## src/rtl/lsu_mem_access_if.sv

```systemverilog
// Bus channel between the load/store unit and the data memory: one request
// phase (valid/ready) followed by one response beat carrying read data or a write ack.
interface lsu_mem_access_if;
    logic        req_valid_o;
    logic        req_ready_i;
    logic        req_we_o;
    logic [63:0] req_addr_o;
    logic [63:0] req_wdata_o;
    logic [7:0]  req_wstrb_o;
    logic        resp_valid_i;
    logic [63:0] resp_rdata_i;

    modport master (
        output req_valid_o,
        output req_we_o,
        output req_addr_o,
        output req_wdata_o,
        output req_wstrb_o,
        input  req_ready_i,
        input  resp_valid_i,
        input  resp_rdata_i
    );

    modport slave (
        input  req_valid_o,
        input  req_we_o,
        input  req_addr_o,
        input  req_wdata_o,
        input  req_wstrb_o,
        output req_ready_i,
        output resp_valid_i,
        output resp_rdata_i
    );
endinterface

```

## src/rtl/lsu_mem_access.sv

```systemverilog
// MEM-stage load/store unit: turns an aligned load/store into one bus
// transaction, stalls the pipeline while it runs, and formats load data for writeback.
module lsu_mem_access (
    input  logic                      clock,
    input  logic                      reset,
    input  logic                      load_i,
    input  logic                      store_i,
    input  logic [2:0]                funct3_i,
    input  logic [63:0]               aluout_i,
    input  logic [63:0]               sdata_i,
    input  logic                      wen_i,
    input  logic [4:0]                rd_i,
    output logic                      stall_o,
    output logic                      misalign_o,
    output logic                      wen_o,
    output logic [4:0]                rd_o,
    output logic [63:0]               wdata_o,
    lsu_mem_access_if.master          bus
);

    typedef enum logic [1:0] {
        IDLE = 2'd0,
        REQ  = 2'd1,
        WAIT = 2'd2,
        DONE = 2'd3
    } state_e;

    state_e      state_q, state_d;

    logic [63:0] addr_q;
    logic [1:0]  size_q;
    logic        unsigned_q;
    logic        store_q;
    logic [63:0] sdata_q;
    logic        wen_q;
    logic [4:0]  rd_q;
    logic [63:0] result_q;

    logic        access;
    logic [2:0]  low_mask;
    logic        misaligned;
    logic        start;
    logic [63:0] rdata_shifted;
    logic [63:0] load_result;
    logic [7:0]  size_strb;

    // Decode of the incoming MEM-stage instruction.
    assign access = load_i | store_i;

    always_comb begin
        // NOTE: every always_comb output gets a default first so no path can infer a latch.
        low_mask = 3'b000;
        case (funct3_i[1:0])
            2'd0:    low_mask = 3'b000;
            2'd1:    low_mask = 3'b001;
            2'd2:    low_mask = 3'b011;
            default: low_mask = 3'b111;
        endcase
    end

    assign misaligned = access && ((aluout_i[2:0] & low_mask) != 3'b000);
    assign start      = (state_q == IDLE) && access && !misaligned;

    always_ff @(posedge clock or posedge reset) begin
        // NOTE: sequential state uses non-blocking assignments so all flops update together.
        if (reset) begin
            state_q <= IDLE;
        end else begin
            state_q <= state_d;
        end
    end

    always_comb begin
        state_d = state_q;
        case (state_q)
            IDLE:    if (start)            state_d = REQ;
            REQ:     if (bus.req_ready_i)  state_d = WAIT;
            WAIT:    if (bus.resp_valid_i) state_d = DONE;
            DONE:                          state_d = IDLE;
            default:                       state_d = IDLE;
        endcase
    end

    // Extract the addressed bytes from the aligned doubleword and extend to 64 bits.
    assign rdata_shifted = bus.resp_rdata_i >> {addr_q[2:0], 3'b000};

    always_comb begin
        load_result = 64'd0;
        case (size_q)
            2'd0: load_result = unsigned_q ? {56'd0, rdata_shifted[7:0]}
                                           : {{56{rdata_shifted[7]}}, rdata_shifted[7:0]};
            2'd1: load_result = unsigned_q ? {48'd0, rdata_shifted[15:0]}
                                           : {{48{rdata_shifted[15]}}, rdata_shifted[15:0]};
            2'd2: load_result = unsigned_q ? {32'd0, rdata_shifted[31:0]}
                                           : {{32{rdata_shifted[31]}}, rdata_shifted[31:0]};
            default: load_result = rdata_shifted;
        endcase
    end

    always_ff @(posedge clock or posedge reset) begin
        // NOTE: capture registers are reset so a reset mid-access leaves no stale request or result behind.
        if (reset) begin
            addr_q     <= 64'd0;
            size_q     <= 2'd0;
            unsigned_q <= 1'b0;
            store_q    <= 1'b0;
            sdata_q    <= 64'd0;
            wen_q      <= 1'b0;
            rd_q       <= 5'd0;
            result_q   <= 64'd0;
        end else begin
            if (start) begin
                addr_q     <= aluout_i;
                size_q     <= funct3_i[1:0];
                unsigned_q <= funct3_i[2];
                store_q    <= store_i;
                sdata_q    <= sdata_i;
                wen_q      <= wen_i & ~store_i;
                rd_q       <= rd_i;
            end
            if ((state_q == WAIT) && bus.resp_valid_i) begin
                result_q <= load_result;
            end
        end
    end

    always_comb begin
        size_strb = 8'h00;
        case (size_q)
            2'd0:    size_strb = 8'h01;
            2'd1:    size_strb = 8'h03;
            2'd2:    size_strb = 8'h0F;
            default: size_strb = 8'hFF;
        endcase
    end

    // Request fields come only from capture registers, so they hold steady while REQ waits on ready.
    always_comb begin
        bus.req_valid_o = (state_q == REQ);
        bus.req_we_o    = store_q;
        bus.req_addr_o  = {addr_q[63:3], 3'b000};
        bus.req_wdata_o = sdata_q << {addr_q[2:0], 3'b000};
        bus.req_wstrb_o = store_q ? (size_strb << addr_q[2:0]) : 8'h00;
    end

    always_comb begin
        stall_o    = 1'b0;
        misalign_o = 1'b0;
        wen_o      = 1'b0;
        rd_o       = rd_q;
        wdata_o    = 64'd0;
        case (state_q)
            IDLE: begin
                misalign_o = misaligned;
                stall_o    = start;
                wen_o      = access ? 1'b0 : wen_i;
                rd_o       = rd_i;
                wdata_o    = aluout_i;
            end
            REQ, WAIT: begin
                stall_o = 1'b1;
            end
            DONE: begin
                wen_o   = wen_q;
                rd_o    = rd_q;
                wdata_o = result_q;
            end
            default: begin
                stall_o = 1'b0;
            end
        endcase
    end

endmodule
```

## src/flat_wrapper.sv

```systemverilog
// flat-port wrapper written by rule: the top's interface ports become plain ports
module lsu_mem_access_flat 
  (clock, reset, load_i, store_i, funct3_i, aluout_i, sdata_i, wen_i, rd_i, stall_o, misalign_o, wen_o, rd_o, wdata_o, bus_req_valid_o, bus_req_we_o, bus_req_addr_o, bus_req_wdata_o, bus_req_wstrb_o, bus_req_ready_i, bus_resp_valid_i, bus_resp_rdata_i);
  lsu_mem_access_if bus_i ();
  input  logic clock;
  input  logic reset;
  input  logic load_i;
  input  logic store_i;
  input  logic [2:0] funct3_i;
  input  logic [63:0] aluout_i;
  input  logic [63:0] sdata_i;
  input  logic wen_i;
  input  logic [4:0] rd_i;
  output logic stall_o;
  output logic misalign_o;
  output logic wen_o;
  output logic [4:0] rd_o;
  output logic [63:0] wdata_o;
  output wire logic [$bits(bus_i.req_valid_o)-1:0] bus_req_valid_o;
  output wire logic [$bits(bus_i.req_we_o)-1:0] bus_req_we_o;
  output wire logic [$bits(bus_i.req_addr_o)-1:0] bus_req_addr_o;
  output wire logic [$bits(bus_i.req_wdata_o)-1:0] bus_req_wdata_o;
  output wire logic [$bits(bus_i.req_wstrb_o)-1:0] bus_req_wstrb_o;
  input wire logic [$bits(bus_i.req_ready_i)-1:0] bus_req_ready_i;
  input wire logic [$bits(bus_i.resp_valid_i)-1:0] bus_resp_valid_i;
  input wire logic [$bits(bus_i.resp_rdata_i)-1:0] bus_resp_rdata_i;
  assign bus_req_valid_o = bus_i.req_valid_o;
  assign bus_req_we_o = bus_i.req_we_o;
  assign bus_req_addr_o = bus_i.req_addr_o;
  assign bus_req_wdata_o = bus_i.req_wdata_o;
  assign bus_req_wstrb_o = bus_i.req_wstrb_o;
  assign bus_i.req_ready_i = bus_req_ready_i;
  assign bus_i.resp_valid_i = bus_resp_valid_i;
  assign bus_i.resp_rdata_i = bus_resp_rdata_i;
  lsu_mem_access u_core (.clock(clock), .reset(reset), .load_i(load_i), .store_i(store_i), .funct3_i(funct3_i), .aluout_i(aluout_i), .sdata_i(sdata_i), .wen_i(wen_i), .rd_i(rd_i), .stall_o(stall_o), .misalign_o(misalign_o), .wen_o(wen_o), .rd_o(rd_o), .wdata_o(wdata_o), .bus(bus_i));
endmodule
```

## config.mk

```make
export PLATFORM = ihp-sg13g2
export DESIGN_NAME = lsu_mem_access_flat
export DESIGN_NICKNAME = d
export VERILOG_FILES = /design/src/rtl/lsu_mem_access_if.sv /design/src/rtl/lsu_mem_access.sv /design/src/flat_wrapper.sv
export SDC_FILE = /design/constraint.sdc
export NUM_CORES = 1
export LEC_CHECK = 0
export BUFFER_PORTS_ARGS = -buffer_cell sg13g2_buf_4
export CAP_MARGIN = 20
export CELL_PAD_IN_SITES_DETAIL_PLACEMENT = 1
export CELL_PAD_IN_SITES_GLOBAL_PLACEMENT = 2
export CORE_ASPECT_RATIO = 2
export CORE_UTILIZATION = 32
export CTS_BUF_LIST = sg13g2_buf_4
export CTS_CLUSTER_DIAMETER = 60
export DETAILED_ROUTE_END_ITERATION = 7
export HOLD_SLACK_MARGIN = 0.02
export PLACE_DENSITY_LB_ADDON = 0.1
export SETUP_SLACK_MARGIN = 0.5
export SYNTH_ARGS = -nofsm -noshare
export SYNTH_HDL_FRONTEND = slang
export SYNTH_SLANG_ARGS = --single-unit
```

## constraint.sdc

```tcl
create_clock -name clock -period 3.6 [get_ports clock]
set_input_delay 0.18 -clock clock [delete_from_list [all_inputs] [get_ports clock]]
set_output_delay 0.18 -clock clock [all_outputs]
set_load 0.02 [all_outputs]
```

## ihp-sg13g2_excerpts/config.mk

```make
# Excerpt of ihp-sg13g2/config.mk
# The design's config.mk overrides what is set with ?=.
export DONT_USE_CELLS += \
sg13g2_lgcp_1 \
sg13g2_sighold \
sg13g2_slgcp_1 \
sg13g2_dfrbp_2
export MIN_ROUTING_LAYER    ?= Metal2
export MAX_ROUTING_LAYER    ?= Metal5
```

## ihp-sg13g2_excerpts/tech.lef

```lef
# Excerpt of ihp-sg13g2/lef/sg13g2_tech.lef
LAYER Metal1
  TYPE ROUTING ;
  DIRECTION HORIZONTAL ;
  PITCH 0.42 ;
  WIDTH 0.16 ;
END Metal1
LAYER Metal2
  TYPE ROUTING ;
  DIRECTION VERTICAL ;
  PITCH 0.48 ;
  WIDTH 0.20 ;
END Metal2
LAYER Metal3
  TYPE ROUTING ;
  DIRECTION HORIZONTAL ;
  PITCH 0.42 ;
  WIDTH 0.20 ;
END Metal3
LAYER Metal4
  TYPE ROUTING ;
  DIRECTION VERTICAL ;
  PITCH 0.48 ;
  WIDTH 0.20 ;
END Metal4
LAYER Metal5
  TYPE ROUTING ;
  DIRECTION HORIZONTAL ;
  PITCH 0.42 ;
  WIDTH 0.20 ;
END Metal5
# Excerpt of ihp-sg13g2/lef/sg13g2_stdcell.lef
SITE CoreSite
  CLASS CORE ;
  SIZE 0.48 BY 3.78 ;
END CoreSite
```

## ihp-sg13g2_excerpts/setRC.tcl

```tcl
# Excerpt of ihp-sg13g2/setRC.tcl
# kohm/um and pF/um, for estimates until the routed wires are extracted.
set_layer_rc -layer Metal2 -resistance 2.53519E-03 -capacitance 1.69121E-04
set_layer_rc -layer Metal3 -resistance 1.54329E-03 -capacitance 1.82832E-04
set_layer_rc -layer Metal4 -resistance 6.31424E-04 -capacitance 1.66454E-04
set_layer_rc -layer Metal5 -resistance 6.84051E-04 -capacitance 8.57431E-05
set_wire_rc -signal -resistance 2.07259E-03 -capacitance 1.73072E-04
set_wire_rc -clock -resistance 2.48603E-03 -capacitance 1.44812E-04
```

## ihp-sg13g2_excerpts/cells.lib

```liberty
/* Parts of the Liberty data used for synthesis and timing (excerpt, values as in the source). It
   holds, for a selection of cell families, the type with the most total area after synthesis (run
   1). It also covers part of the worst setup path after synthesis (run 1). Some of that path's arcs
   have their delay table, in full. Where several tables fit an arc's edges, the slowest sets its
   delay; tables that set no delay on this path are left out. Other cells, attributes and tables are
   omitted. */
/* ihp-sg13g2/lib/sg13g2_stdcell_typ_1p20V_25C.lib */
library (sg13g2_stdcell_typ_1p20V_25C) {
  delay_model : table_lookup;
  capacitive_load_unit (1,pf);
  leakage_power_unit : "1pW";
  time_unit : "1ns";
  voltage_unit : "1V";
  nom_temperature : 25;
  nom_voltage : 1.2;
  operating_conditions (sg13g2_stdcell_typ_1p20V_25C) {
    process : 1;
    temperature : 25;
    voltage : 1.2;
  }
  lu_table_template (TIMING_DELAY_7x7ds1) {
    variable_1 : input_net_transition;
    variable_2 : total_output_net_capacitance;
  }
  cell (sg13g2_a22oi_1) {
    area : 10.8486;
    cell_leakage_power : 138.865;
    pin (Y) {
      direction : "output";
      function : "!((A1*A2)+(B1*B2))";
      timing () {
        related_pin : "B1";
        timing_sense : negative_unate;
        timing_type : combinational;
        when : "(A1 * !A2)";
        cell_rise (TIMING_DELAY_7x7ds1) {
          index_1 ("0.0186, 0.0966, 0.174, 0.3294, 0.6408, 1.263, 2.5074");
          index_2 ("0.001, 0.0234, 0.039, 0.0648, 0.108, 0.18, 0.3");
          values ( \
            "0.0570122, 0.189285, 0.279486, 0.428416, 0.677611, 1.09264, 1.78424", \
            "0.0875936, 0.225227, 0.315707, 0.46484, 0.714441, 1.12967, 1.82213", \
            "0.108453, 0.259634, 0.350844, 0.499918, 0.749359, 1.16515, 1.85599", \
            "0.1374, 0.321113, 0.41991, 0.572738, 0.822456, 1.23777, 1.92887", \
            "0.176961, 0.416226, 0.535882, 0.70812, 0.969771, 1.38781, 2.07851", \
            "0.227735, 0.547114, 0.701041, 0.916426, 1.22169, 1.67299, 2.37297", \
            "0.292571, 0.718108, 0.926576, 1.20906, 1.60081, 2.14383, 2.92616" \
          );
        }
      }
    }
    pin (A1) {
      direction : "input";
      capacitance : 0.00310361;
      rise_capacitance : 0.00308057;
      fall_capacitance : 0.00312665;
    }
    pin (A2) {
      direction : "input";
      capacitance : 0.00309569;
      rise_capacitance : 0.00314706;
      fall_capacitance : 0.00304433;
    }
    pin (B1) {
      direction : "input";
      capacitance : 0.00303787;
      rise_capacitance : 0.00317505;
      fall_capacitance : 0.0029007;
    }
    pin (B2) {
      direction : "input";
      capacitance : 0.00301539;
      rise_capacitance : 0.00307879;
      fall_capacitance : 0.002952;
    }
  }
  cell (sg13g2_buf_1) {
    area : 7.2576;
    cell_leakage_power : 110.317;
    pin (X) {
      direction : "output";
      function : "A";
    }
    pin (A) {
      direction : "input";
      capacitance : 0.00226339;
      rise_capacitance : 0.00229273;
      fall_capacitance : 0.00223405;
    }
  }
  cell (sg13g2_buf_4) {
    area : 14.5152;
    pin (X) {
      direction : "output";
      function : "A";
      timing () {
        related_pin : "A";
        timing_sense : positive_unate;
        timing_type : combinational;
        cell_rise (TIMING_DELAY_7x7ds1) {
          index_1 ("0.0186, 0.0966, 0.174, 0.3294, 0.6408, 1.263, 2.5074");
          index_2 ("0.001, 0.0936, 0.156, 0.2592, 0.432, 0.72, 1.2");
          values ( \
            "0.0708627, 0.146472, 0.190494, 0.262318, 0.382614, 0.582578, 0.915767", \
            "0.112562, 0.189354, 0.233147, 0.305124, 0.425221, 0.625319, 0.958699", \
            "0.142069, 0.221334, 0.264958, 0.336668, 0.456993, 0.657009, 0.989728", \
            "0.186016, 0.270647, 0.313167, 0.384914, 0.504516, 0.704125, 1.03711", \
            "0.250398, 0.343617, 0.387176, 0.458528, 0.576566, 0.774763, 1.10751", \
            "0.343592, 0.452729, 0.497676, 0.567669, 0.685707, 0.882699, 1.21466", \
            "0.476174, 0.609273, 0.659483, 0.731131, 0.84833, 1.04444, 1.3752" \
          );
        }
      }
    }
    pin (A) {
      direction : "input";
      capacitance : 0.00370215;
      rise_capacitance : 0.0038592;
      fall_capacitance : 0.00354511;
    }
  }
  cell (sg13g2_dfrbpq_1) {
    area : 48.9888;
    cell_leakage_power : 510.516;
    pin (Q) {
      direction : "output";
      function : "IQ";
    }
    pin (CLK) {
      direction : "input";
      capacitance : 0.00276968;
      rise_capacitance : 0.00296935;
      fall_capacitance : 0.00253673;
    }
    pin (D) {
      direction : "input";
      capacitance : 0.00141962;
      rise_capacitance : 0.00140953;
      fall_capacitance : 0.00142972;
    }
    pin (RESET_B) {
      direction : "input";
      capacitance : 0.00508666;
      rise_capacitance : 0.00509659;
      fall_capacitance : 0.00507838;
    }
    ff (IQ,IQN) {
      clear : "RESET_B'";
      clocked_on : "CLK";
      next_state : "D";
    }
  }
  cell (sg13g2_mux2_1) {
    area : 18.144;
    cell_leakage_power : 246.339;
    pin (X) {
      direction : "output";
      function : "(!S*A0)+(S*A1)";
    }
    pin (A0) {
      direction : "input";
      capacitance : 0.00278055;
      rise_capacitance : 0.00282301;
      fall_capacitance : 0.00273808;
    }
    pin (A1) {
      direction : "input";
      capacitance : 0.00288461;
      rise_capacitance : 0.0029269;
      fall_capacitance : 0.00284232;
    }
    pin (S) {
      direction : "input";
      capacitance : 0.00505031;
      rise_capacitance : 0.00509659;
      fall_capacitance : 0.00500403;
    }
  }
}
```

# The excerpt's cells in the synthesized netlist (run 1)
# synth_cells_by_type
cell,count,total_area_um2
dfrbpq_1,204,9993.7
mux2_1,245,4445.3
a22oi_1,140,1518.8
buf_1,113,820.1
buf_4,13,188.7
other types (25),519,5626.5
total,1234,22593.1

# Cell delays on the worst setup path before layout (run 1)
# No wires, ideal clock.
# synth_launch
path_type,register -> output
launch_clock_arrival_ns,0.0000
# synth_arcs
cell,arc,edges,input_slew_ns,fanout,load_cap_pF,cell_delay_ns
dfrbpq_1,CLK->Q,rise->rise,0.0000,1,0.0173,0.1948
buf_16,A->X,rise->rise,0.0798,8,0.0450,0.0944
buf_8,A->X,rise->rise,0.0278,10,0.0580,0.0827
buf_8,A->X,rise->rise,0.0423,10,0.0848,0.1003
buf_4,A->X,rise->rise,0.0556,10,0.0734,0.1502
buf_4,A->X,rise->rise,0.0884,10,0.0545,0.1524
mux2_1,S->X,rise->fall,0.0715,2,0.0058,0.1753
a22oi_1,B1->Y,fall->rise,0.0435,2,0.0065,0.0998
o21ai_1,A2->Y,rise->fall,0.0970,1,0.0200,0.1528
# synth_path_end
arrival_time_ns,1.2027
required_time_ns,3.4200
setup_slack_ns,2.2173

==> results of run 1 <==
[where the power goes]
group	switching, mW	internal, mW	total [mW]
clock	0.595	0.443	1.04
sequential	0.659	4.59	5.24
combinational	3.56	3.60	7.16
[worst max-delay path by stage]
stage                     depth (start not counted)             endpoint  slack (ns)
after CTS                                        10  bus_req_wdata_o[62]        0.66
after detailed placement                         10  bus_req_wdata_o[62]        1.12
final                                            10  bus_req_wdata_o[62]        0.79
after global routing                             10  bus_req_wdata_o[54]        0.58
after floorplan                                   1     u_core.addr_q[0]        1.46
after global placement                           10  bus_req_wdata_o[62]        1.21
[final cells by class]
class | instances | share of cell area [%]
clock inverters | 11 | 0.3120
diodes | 1 | 0.01734
tie cells | 3 | 0.06934
flip-flops and latches | 204 | 31.83
repair buffers | 741 | 30.96
multi-input cells | 738 | 32.82
inverters | 120 | 2.098
clock buffers | 41 | 1.895
[flip-flops by register name (all words and copies together) (netlist names)]
name	cells
u_core.addr_q	64
u_core.bus.req_we_o	1
u_core.rd_q	5
u_core.result_q	64
u_core.sdata_q	64
u_core.size_q	2
u_core.state_q	2
u_core.unsigned_q	1
u_core.wen_q	1
[kinds of logic (layout without fill, tap and decap cells)]
| kind of cell | count (synthesis) | count (layout) | share of synthesized area [%] |
|---|---|---|---|
| compound gates | 276 | 276 | 12.52 |
| buf+inv | 291 | 913 | 10.14 |
| flops | 204 | 204 | 44.23 |
| mux | 287 | 287 | 26.76 |
| other cells | 1 | 4 | 0.03212 |
| simple gates | 175 | 175 | 6.312 |
[placed cells by master, fill, tap and decap left out, drive strengths merged]
cell	Yosys	routed
buf	171	635
o21ai	55	55
nand3b	1	1
nor2b	6	6
a22oi	140	140
dlygate4sd3	0	147
nand3	6	6
mux4	42	42
and2	44	44
nor2	41	41
dfrbpq	204	204
nor3	5	5
antennanp	0	1
inv	120	131
nand4	2	2
a21o	6	6
nand2	61	61
or2	4	4
a21oi	65	65
mux2	245	245
tielo	1	3
a221oi	10	10
nand2b	5	5
[timing repair]
action | CTS | global route
hold endpoints to repair | 146 | 0
hold buffers | 147 | 0
gates resized for setup | 0 | 1
setup buffers | 0 | 0
setup endpoints to repair | 0 | 3
[worst min-delay path: cells and delay by family]
kind            cells  cell delay (ns)
buf+inv             1             0.08
compound gates      2             0.20
[Yosys cell counts]
cell	instances	area, um2
sg13g2_a21o_1	6	76.20
sg13g2_a21oi_1	65	589.7
sg13g2_a221oi_1	10	145.2
sg13g2_a22oi_1	140	1519
sg13g2_and2_1	43	390.1
sg13g2_and2_2	1	10.89
sg13g2_buf_1	113	820.1
sg13g2_buf_16	4	181.4
sg13g2_buf_2	36	326.6
sg13g2_buf_4	13	188.7
sg13g2_buf_8	5	117.9
sg13g2_dfrbpq_1	204	9994
sg13g2_inv_1	118	642.3
sg13g2_inv_2	2	14.52
sg13g2_mux2_1	245	4445
sg13g2_mux4_1	42	1600
sg13g2_nand2_1	61	442.7
sg13g2_nand2b_1	5	45.36
sg13g2_nand3_1	6	54.43
sg13g2_nand3b_1	1	12.70
sg13g2_nand4_1	2	21.77
sg13g2_nor2_1	40	290.3
sg13g2_nor2_2	1	10.89
sg13g2_nor2b_1	5	45.36
sg13g2_nor2b_2	1	12.70
sg13g2_nor3_1	4	36.29
sg13g2_nor3_2	1	16.33
sg13g2_o21ai_1	55	499.0
sg13g2_or2_1	4	36.29
sg13g2_tielo	1	7.258
[stage by stage]
stage          power (mW)  utilization, %  area (um2)  setup WS (ns)  instances
2_1_floorplan       9.557               -       22610          1.457       1236
3_3_place_gp        12.35           40.39       28300          1.212       1659
3_5_place_dp        12.40           40.39       28300          1.119       1659
4_1_cts             13.56           44.81       31390         0.6579       1858
5_1_grt             14.22           44.81       31390         0.5769       1858
6_report            13.45           44.82       31400         0.7902       1859
[routing by layer]
| metal | GRT usage (%) | wire length (um) | up-vias |
|---|---|---|---|
| Metal1 | - | - | 5774 |
| Metal2 | 26.72 | 40270 | 5591 |
| Metal3 | 16.61 | 33510 | 220 |
| Metal4 | 0.4874 | 2339 | 2 |
| Metal5 | 0 | 6 | - |
==> flow_summary.yaml, run 1 <==
status:
  run_status: "completed"
synth:
  synth.yosys.warnings: 1
  synthDistinctLibCells: 30
  synth.yosys.seq_area_share_pct: 44.23
  synth_cells: 1234
  syn_area_per_cell_um2: 18.31
  mappedNetlistArea_mm2: 0.02260
  ys_ff_latch: 204
critical_path:
  crit_family: "buffers and inverters"
  path_common_cell: "sg13g2_buf_1"
  timing.critical_path.cells: "buf_1 -> buf_2 -> buf_1 -> buf_1 -> buf_1 -> buf_2 -> mux2_1 -> mux2_1 -> mux2_1 -> buf_4"
  cp_slowest_cell: "sg13g2_buf_1"
  worstPathArrival_ns: 2.63
  rr_worst_depth: 8
  crit_path_max_incr_delay_ns: 0.29
  timing.rr.end: "u_core.result_q[43]"
  timing.reg2reg.setup_slack_ns: 1.30
  timing.critical_path.fanout_max: 8
  cp_num_buf_inv: 7
  startpoint: "u_core.addr_q[0]"
  timing.critical_path.to_type: "output port"
  worstPathRequired_ns: 3.42
  r2r-start: "u_core.addr_q[0]"
  setup.worst_path.class: "flip-flop to output port"
  timing.critical_path.from_type: "flip-flop"
min_path:
  hold_path.class: "input port to flip-flop"
  hold_depth: 3
  worst_hold_path.endpoint: "u_core.result_q[56]"
  holdCritStartpoint: "bus_resp_rdata_i[56]"
routing:
  finalWirelength_um: 76130
  first_pass_iters: 4
  remaining_drc_errors: 0
  number_of_vias_per_cell: 6.233
  initial_drc_count: 643
  dr_total_vias: 11587
  ant_nets: 0
  routedWlPerCell_um: 40.95
clocking:
  cts.clk_slew.worst_paths_ns: 0.05
  htree_levels: 3
  cts_max_path_bufs: 3
  cts_inserted_buffers: 38
  clock_tree_from_tritoncts: "done"
  clock-root-buffer: "sg13g2_buf_4"
  worstSkewPairLatency_ns: 0.43
  numClockSinks: 204
timing:
  clock_skew_ns: 0.03074
  timing.final.hold_violations: 0
  maxClockFrequency_ghz: 0.3559
  worst_slew_pin_slew_ns: 0.8733
  fanout_violations: 0
  max_slew_headroom_pct: 65.17
  grt_setup_unrepaired: "false"
  fin_worst_hold_slack_ns: 0.07838
  slew_viol_final: 0
  fin_tns_setup_ns: 0
  final_setup_violation_count: 0
  layout_worst_path_cycle_share_pct: 78.05
  post-route-min-period_ns: 2.810
cells_and_area:
  multi_input_logic_area_mm2: 0.01031
  fraction_of_layout_cells_with_a_size_suffix_above_1_pct: 25.51
  layout.filler_cells: 4622
  net_count_of_the_finished_layout: 2053
  syn2layout_area_growth_pct: 38.94
  final-seq-area_mm2: 0.009994
floorplanning:
  row_count: 99
  tapcell_count: 0
  core_area_mm2: 0.07005
  design.die.area_mm2: 0.09158
  floorplan.die.width_um: 222.9
  initial_utilization_pct: 32.26
  ioPinCount: 417
  fp.dieH_um: 410.8
placement:
  port_buffers: 413
  gp_congestion: 0.5939
  dp.final_hpwl_um: 63490
run:
  maxCapViolCount: 0
power_and_ir_drop:
  p_leak_nw: 2543
  powerDensity_mw_per_mm2: 428.3
  power.ir.vdd_worst_v: 0.007367
global_routing:
  via_count_of_the_first_global_routing_pass: 12699
  total_global_routing_overflow: 0
  antenna_violations_before_repair: 1
  grt_first_pass_wirelength_um: 107500
  global_route.usage.total_pct: 10.75
  grt_start_max_net_pins: 9
(Power assumes the default switching activity.)
==> run 2, diff against run 1 <==
- ABC_AREA: not set -> 1
- CORE_UTILIZATION: 32 -> 29
- clock period: 3.6 -> 2.54 ns (I/O delays scaled with it)
==> run 2 against run 1 <==
Against the previous run: first-iteration DRC count grew 50%; register-to-register slack lost 0.65 ns; critical path depth shrank 1; hold slack gained 0.011 ns; utilization shrank 3.7 points; global-route usage grew 0.26 points; clock power grew 44%; flip-flop and latch count is the same; non-clock buffer count grew 70; area after synthesis grew 5.6%; clock-buffer cell count is the same.
==> flow_summary.yaml, run 2 <==
synth:
  synth.yosys.warnings: 1
  synth-main-ff-cell: "sg13g2_dfrbpq_1"
  synth_top_cells_by_area: "sg13g2_dfrbpq_1 42%, sg13g2_nand2_1 11%, sg13g2_o21ai_1 10%"
  yosys-top-cells-count: "375 x sg13g2_nand2_1, 269 x sg13g2_o21ai_1, 204 x sg13g2_dfrbpq_1"
  syn_area_per_cell_um2: 13.08
  mappedNetlistArea_mm2: 0.02386
  synth.yosys.seq_area_share_pct: 41.88
  yosys.cell_count.top_type: "sg13g2_nand2_1"
  yosysTopAreaCell: "sg13g2_dfrbpq_1"
  synth_cells: 1824
  synthDistinctLibCells: 30
  ys_ff_latch: 204
  yosys.area.top_type_share_pct: 41.88
critical_path:
  timing.critical_path.fanout_max: 8
  worstPathArrival_ns: 1.77
  timing.critical_path.from_type: "flip-flop"
  timing.critical_path.to_type: "output port"
  setup.worst_path.class: "flip-flop to output port"
  worstPathRequired_ns: 2.41
power_and_ir_drop:
  switching_power_mw: 7.780
  power.share.switching_pct: 39.82
  powerDensity_mw_per_mm2: 585.9
  clock_power_share_pct: 7.7
  power.internal_mw: 11.76
  power.share.combinational_pct: 56.2
  power.ir.vdd_worst_v: 0.007622
  p_leak_nw: 3021
  power.sequential.fraction_pct: 36.1
timing:
  slew_viol_final: 0
  slack_of_the_critical_path_ns: 0.6407
  worst_slew_pin_slew_ns: 0.4187
  post-route-min-period_ns: 1.899
  timing.final.hold_violations: 0
  final_setup_violation_count: 0
  layout_worst_path_cycle_share_pct: 74.78
  fin_tns_setup_ns: 0
  maxClockFrequency_ghz: 0.5265
  fanout_violations: 0
  clock_skew_ns: 0.02625
  grt_setup_unrepaired: "true"
  max_slew_headroom_pct: 83.30
clocking:
  htree_levels: 3
  cts_inserted_buffers: 39
  numClockSinks: 204
  cts_max_path_bufs: 3
  clock_tree_from_tritoncts: "done"
  cts.clk_slew.worst_paths_ns: 0.06
  worstSkewPairLatency_ns: 0.41
  clock-root-buffer: "sg13g2_buf_4"
placement:
  port_buffers: 413
  gp_congestion: 0.5998
  dp_worst_setup_slack_ns: 0.6154
  place_area_mm2: 0.02987
  dp.final_hpwl_um: 76020
routing:
  finalWirelength_um: 89600
  number_of_vias_per_cell: 5.880
  routedWlPerCell_um: 35.95
  dr_total_vias: 14653
  first_pass_iters: 5
  remaining_drc_errors: 0
  ant_nets: 0
  initial_drc_count: 967
floorplanning:
  floorplan.die.width_um: 237.8
  core_area_mm2: 0.08116
  ioPinCount: 417
  tapcell_count: 0
  design.die.area_mm2: 0.1048
  row_count: 106
  initial_utilization_pct: 29.40
  fp.dieH_um: 440.7
global_routing:
  antenna_violations_before_repair: 0
  grt_first_pass_wirelength_um: 127100
  via_count_of_the_first_global_routing_pass: 15397
  total_global_routing_overflow: 0
  global_route.usage.total_pct: 11.01
  grt_start_max_net_pins: 9
cells_and_area:
  post-route-util_pct: 41.09
  net_count_of_the_finished_layout: 2689
  syn2layout_area_growth_pct: 39.76
  layout_commonest_cell: "sg13g2_buf_4"
  fraction_of_layout_cells_with_a_size_suffix_above_1_pct: 24.76
  antennaDiodeCount: 0
  mostFrequentLayoutCells: "466 x sg13g2_buf_4, 374 x sg13g2_nand2_1, 269 x sg13g2_o21ai_1"
  largest_registers_ranked_by_flip_flop_count: "u_core.addr_q: 64 flops, u_core.result_q: 64 flops, u_core.sdata_q: 64 flops"
  post-route-cell-area_mm2: 0.03335
min_path:
  hold_path.class: "input port to flip-flop"
run:
  maxCapViolCount: 0
status:
  run_status: "completed"
[run 2: cell types whose count changed in the layout (fill, tap and decap cells not counted), moves of 42 or more]
cell	delta
sg13g2_a21oi_1	+61
sg13g2_nand2b_1	+65
sg13g2_nand2_1	+313
sg13g2_buf_2	+46
sg13g2_mux2_1	-199
sg13g2_nor2b_2	+64
sg13g2_a22oi_1	-112
sg13g2_o21ai_1	+214
sg13g2_nor2_1	+124
sg13g2_mux4_1	-42
sg13g2_nand3_1	+75
[run 2: cell type report]
cell class,count,area [um2]
Clock inverter,10,105.2
Timing Repair Buffer,811,10490
Multi-Input combinational cell,1265,11250
Inverter,158,892.7
Fill cell,5876,47810
Sequential cell,204,9997
Clock buffer,41,595.1
Tie cell,3,21.77
[run 2: power by group through the flow]
stage	Combinational, mW	Sequential (mW)	Clock (mW)
2_1_floorplan	6.15	6.80	0
3_3_place_gp	10.5	7.12	0
3_5_place_dp	10.5	7.13	0
4_1_cts	10.8	7.07	1.54
5_1_grt	11.9	7.19	1.67
6_report	11.0	7.06	1.50
[run 2: path summary, 6_finish.rpt]
check | startpoint | endpoint | slack [ns] | cells after the start
max in group asynchronous | reset | u_core.result_q[5] | 1.74 | 5
min reg2reg | u_core.addr_q[30] | u_core.addr_q[30] | 0.30 | 2
min | bus_resp_rdata_i[56] | u_core.result_q[8] | 0.09 | 5
max | u_core.addr_q[2] | bus_req_wdata_o[39] | 0.64 | 9
max reg2reg | u_core.addr_q[0] | u_core.result_q[9] | 0.65 | 11
min in group asynchronous | reset | u_core.addr_q[2] | 0.15 | 3
[run 2: logic make-up (layout without fill, tap and decap cells)]
kind of cell | Yosys count | count (layout) | synth area share (%)
multiplexers | 46 | 46 | 3.498
flip-flops | 204 | 204 | 41.88
AND/OR/NAND/NOR | 792 | 792 | 27.09
AO/OA/AOI/OAI | 427 | 427 | 16.50
buffers and inverters | 354 | 1020 | 11.00
other | 1 | 3 | 0.03041
[run 2: per-layer routing]
layer / wire length [um] / GRT usage [%] / share of wire [%] / up-vias
Metal1: - / - / - / 7298
Metal2: 49710 / 29.47 / 55 / 7055
Metal3: 36610 / 15.69 / 41 / 298
Metal4: 3255 / 0.3639 / 3.6 / 2
Metal5: 28 / 0 / 0.031 / -
[run 2: critical path, cell delays in order (launching register included)]
cell,delay [ns]
sg13g2_dfrbpq_2,0.23
sg13g2_buf_2,0.14
sg13g2_inv_1,0.13
sg13g2_buf_2,0.15
sg13g2_buf_2,0.14
sg13g2_buf_4,0.15
sg13g2_o21ai_1,0.07
sg13g2_a21oi_1,0.15
sg13g2_a21oi_2,0.08
sg13g2_buf_4,0.11
[run 2: through the flow]
step | cells | power (mW) | hold slack [ns]
after floorplan | 1826 | 12.95 | 0.2359
after global placement | 2276 | 17.60 | 0.2777
after detailed placement | 2276 | 17.67 | 0.2803
after CTS | 2473 | 19.41 | 0.03628
after global routing | 2492 | 20.80 | 0.04802
final | 2492 | 19.54 | 0.08898
[run 2: timing repair]
| item | in CTS | in global routing |
|---|---|---|
| endpoints found under the setup margin | 67 | 71 |
| hold buffers | 141 | 0 |
| endpoints found under the hold margin | 140 | 0 |
| setup buffers | 5 | 19 |
| pin swaps | 4 | 15 |
| gates resized for setup | 33 | 54 |
==> run 3, diff against run 2 <==
- CORE_UTILIZATION: 29 -> 33
- clock period: 2.54 -> 1.79 ns (I/O delays scaled with it)
==> run 3 against run 2 <==
Against the previous run: setup slack lost 0.60 ns; combinational power grew 83%; die area decreased by 11%; highest routed layer unchanged.
==> flow_summary.yaml, run 3 (synthesized netlist as in run 2, its figures left out) <==
timing:
  max_slew_headroom_pct: 86.02
  maxClockFrequency_ghz: 0.5708
  layout_worst_path_cycle_share_pct: 97.87
  fanout_violations: 0
  clock_skew_ns: 0.02567
  timing.final.hold_violations: 0
  post-route-min-period_ns: 1.752
  slack_of_the_critical_path_ns: 0.03807
  final_setup_violation_count: 0
  grt_setup_unrepaired: "true"
  fin_worst_hold_slack_ns: 0.08725
  worst_slew_pin_slew_ns: 0.3506
  slew_viol_final: 0
critical_path:
  cp_slowest_cell: "sg13g2_dfrbpq_2"
  worstPathRequired_ns: 2.07
  timing.critical_path.to_type: "flip-flop"
  crit_path_max_incr_delay_ns: 0.25
  rr_worst_depth: 17
  timing.rr.end: "u_core.result_q[35]"
  setup.worst_path.class: "flip-flop to flip-flop"
  timing.critical_path.from_type: "flip-flop"
  worstPathArrival_ns: 2.04
  cp_num_buf_inv: 10
  crit_family: "buffers and inverters"
  timing.reg2reg.setup_slack_ns: 0.04
  timing.critical_path.cells: "buf_16 -> buf_1 -> buf_8 -> nor2_2 -> buf_2 -> buf_8 -> buf_1 -> buf_1 -> nand2_2 -> nand3_1 -> nand3_1 -> nand3_1 -> buf_8 -> buf_1 -> buf_8 -> nor2b_2 -> nor2b_2"
  timing.critical_path.fanout_max: 8
  r2r-start: "u_core.addr_q[0]"
routing:
  detailed_routing_wirelength_on_metal2_um: 49570
  ant_nets: 0
  number_of_vias_per_cell: 5.901
  initial_drc_count: 1048
  first_pass_iters: 5
  dr_wl_metal3_um: 35810
  routedWlPerCell_um: 34.58
  dr_total_vias: 15483
  remaining_drc_errors: 0
  wl_metal4_um: 5350
  finalWirelength_um: 90750
power_and_ir_drop:
  powerDensity_mw_per_mm2: 843.8
  post-layout-total-power_mw: 32.05
  power.ir.vdd_worst_v: 0.02170
  p_leak_nw: 2236
floorplanning:
  design.die.area_mm2: 0.09350
  ioPinCount: 417
  initial_utilization_pct: 33.30
  tapcell_count: 0
  floorplan.die.width_um: 225.1
  core_area_mm2: 0.07167
  row_count: 100
  fp.dieH_um: 415.3
cells_and_area:
  net_count_of_the_finished_layout: 2828
  post-route-cell-area_mm2: 0.03799
  layout_commonest_cell: "sg13g2_buf_4"
  antennaDiodeCount: 0
  syn2layout_area_growth_pct: 59.19
  fraction_of_layout_cells_with_a_size_suffix_above_1_pct: 32.89
  stdcell_count: 2624
  largest_registers_ranked_by_flip_flop_count: "u_core.addr_q: 64 flops, u_core.result_q: 64 flops, u_core.sdata_q: 64 flops"
  mostFrequentLayoutCells: "442 x sg13g2_buf_4, 317 x sg13g2_nand2_1, 269 x sg13g2_o21ai_1"
placement:
  dp.final_hpwl_um: 73570
  port_buffers: 413
  dp_worst_setup_slack_ns: 0.07809
  gp_congestion: 0.6018
  inst_count_dp: 2293
  place_area_mm2: 0.03010
global_routing:
  grt_start_max_net_pins: 9
  global_route.usage.total_pct: 12.36
  via_count_of_the_first_global_routing_pass: 15729
  grt_first_pass_wirelength_um: 127500
  total_global_routing_overflow: 0
  antenna_violations_before_repair: 0
clocking:
  clock_tree_from_tritoncts: "done"
  cts.clk_slew.worst_paths_ns: 0.06
  worstSkewPairLatency_ns: 0.42
  cts_inserted_buffers: 32
  htree_levels: 2
  numClockSinks: 204
  clock-root-buffer: "sg13g2_buf_4"
  cts_max_path_bufs: 3
status:
  run_status: "completed"
min_path:
  hold_depth: 5
  hold_path.class: "input port to flip-flop"
  worst_hold_path.endpoint: "u_core.result_q[8]"
  holdCritStartpoint: "bus_resp_rdata_i[56]"
run:
  maxCapViolCount: 0
==> run 3: cell count changes in the layout (fill, tap and decap cells not counted), moves of 18 or more <==
cell	previous run	this run
sg13g2_a21oi_1	126	100
sg13g2_buf_4	466	442
sg13g2_buf_1	187	205
sg13g2_nand2_2	5	62
sg13g2_nand2_1	374	317
sg13g2_nor2_1	164	127
sg13g2_buf_16	2	46
sg13g2_a21oi_2	2	28
sg13g2_nor2_2	1	38
sg13g2_buf_8	4	101
==> run 3: area by class of cell <==
type,instances,area (um2)
clock inverters,4,39.92
multi-input cells,1265,11770
clock buffers,33,479.0
flip-flops and latches,204,10000
repair buffers,957,14720
fillers,4895,33680
tie cells,3,21.77
inverters,158,958.0
==> run 3: worst max path at each step <==
stage	from	endpoint	slack, ns	cells past startpoint
3_5_place_dp	u_core.addr_q[0]	bus_req_wdata_o[48]	0.08	9
3_3_place_gp	u_core.addr_q[0]	bus_req_wdata_o[60]	0.09	8
4_1_cts	u_core.addr_q[0]	bus_req_wdata_o[58]	0.06	9
5_1_grt	u_core.addr_q[0]	bus_req_wdata_o[54]	-0.06	10
6_report	u_core.addr_q[0]	u_core.result_q[35]	0.04	17
2_1_floorplan	reset	u_core.addr_q[0]	0.60	1
==> run 3: where the power goes <==
part,switching (mW),internal (mW)
clock network,1.12,0.701
logic,9.94,10.2
registers,1.00,9.08
==> run 3: repair_timing <==
item | 4_1_cts | 5_1_grt
setup buffers | 91 | 59
gates cloned | 0 | 0
endpoints found under the setup margin | 319 | 341
hold endpoints to repair | 142 | 1
hold buffers | 143 | 1
pin swaps | 78 | 102
resized for setup | 298 | 260
==> run 3: routing by layer <==
layer	vias up	global-route usage (%)	part of all wire [%]
Metal2	7413	33.39	55
Metal3	459	16.97	39
Metal1	7609	-	-
Metal5	-	0	0.011
Metal4	2	0.9771	5.9
==> run 3: metrics by stage <==
stage | utilization [%] | TNS, ns
2_1_floorplan | - | 0
3_3_place_gp | 42.00 | 0
3_5_place_dp | 42.00 | 0
4_1_cts | 49.63 | 0
5_1_grt | 53.00 | -1.313
6_report | 53.00 | 0
==> run 3: worst min-delay path: stages <==
cell and delay (ns):
sg13g2_buf_4 0.07, sg13g2_nand2_2 0.04, sg13g2_nand3_1 0.08, sg13g2_nand3_1 0.10
sg13g2_a22oi_1 0.07
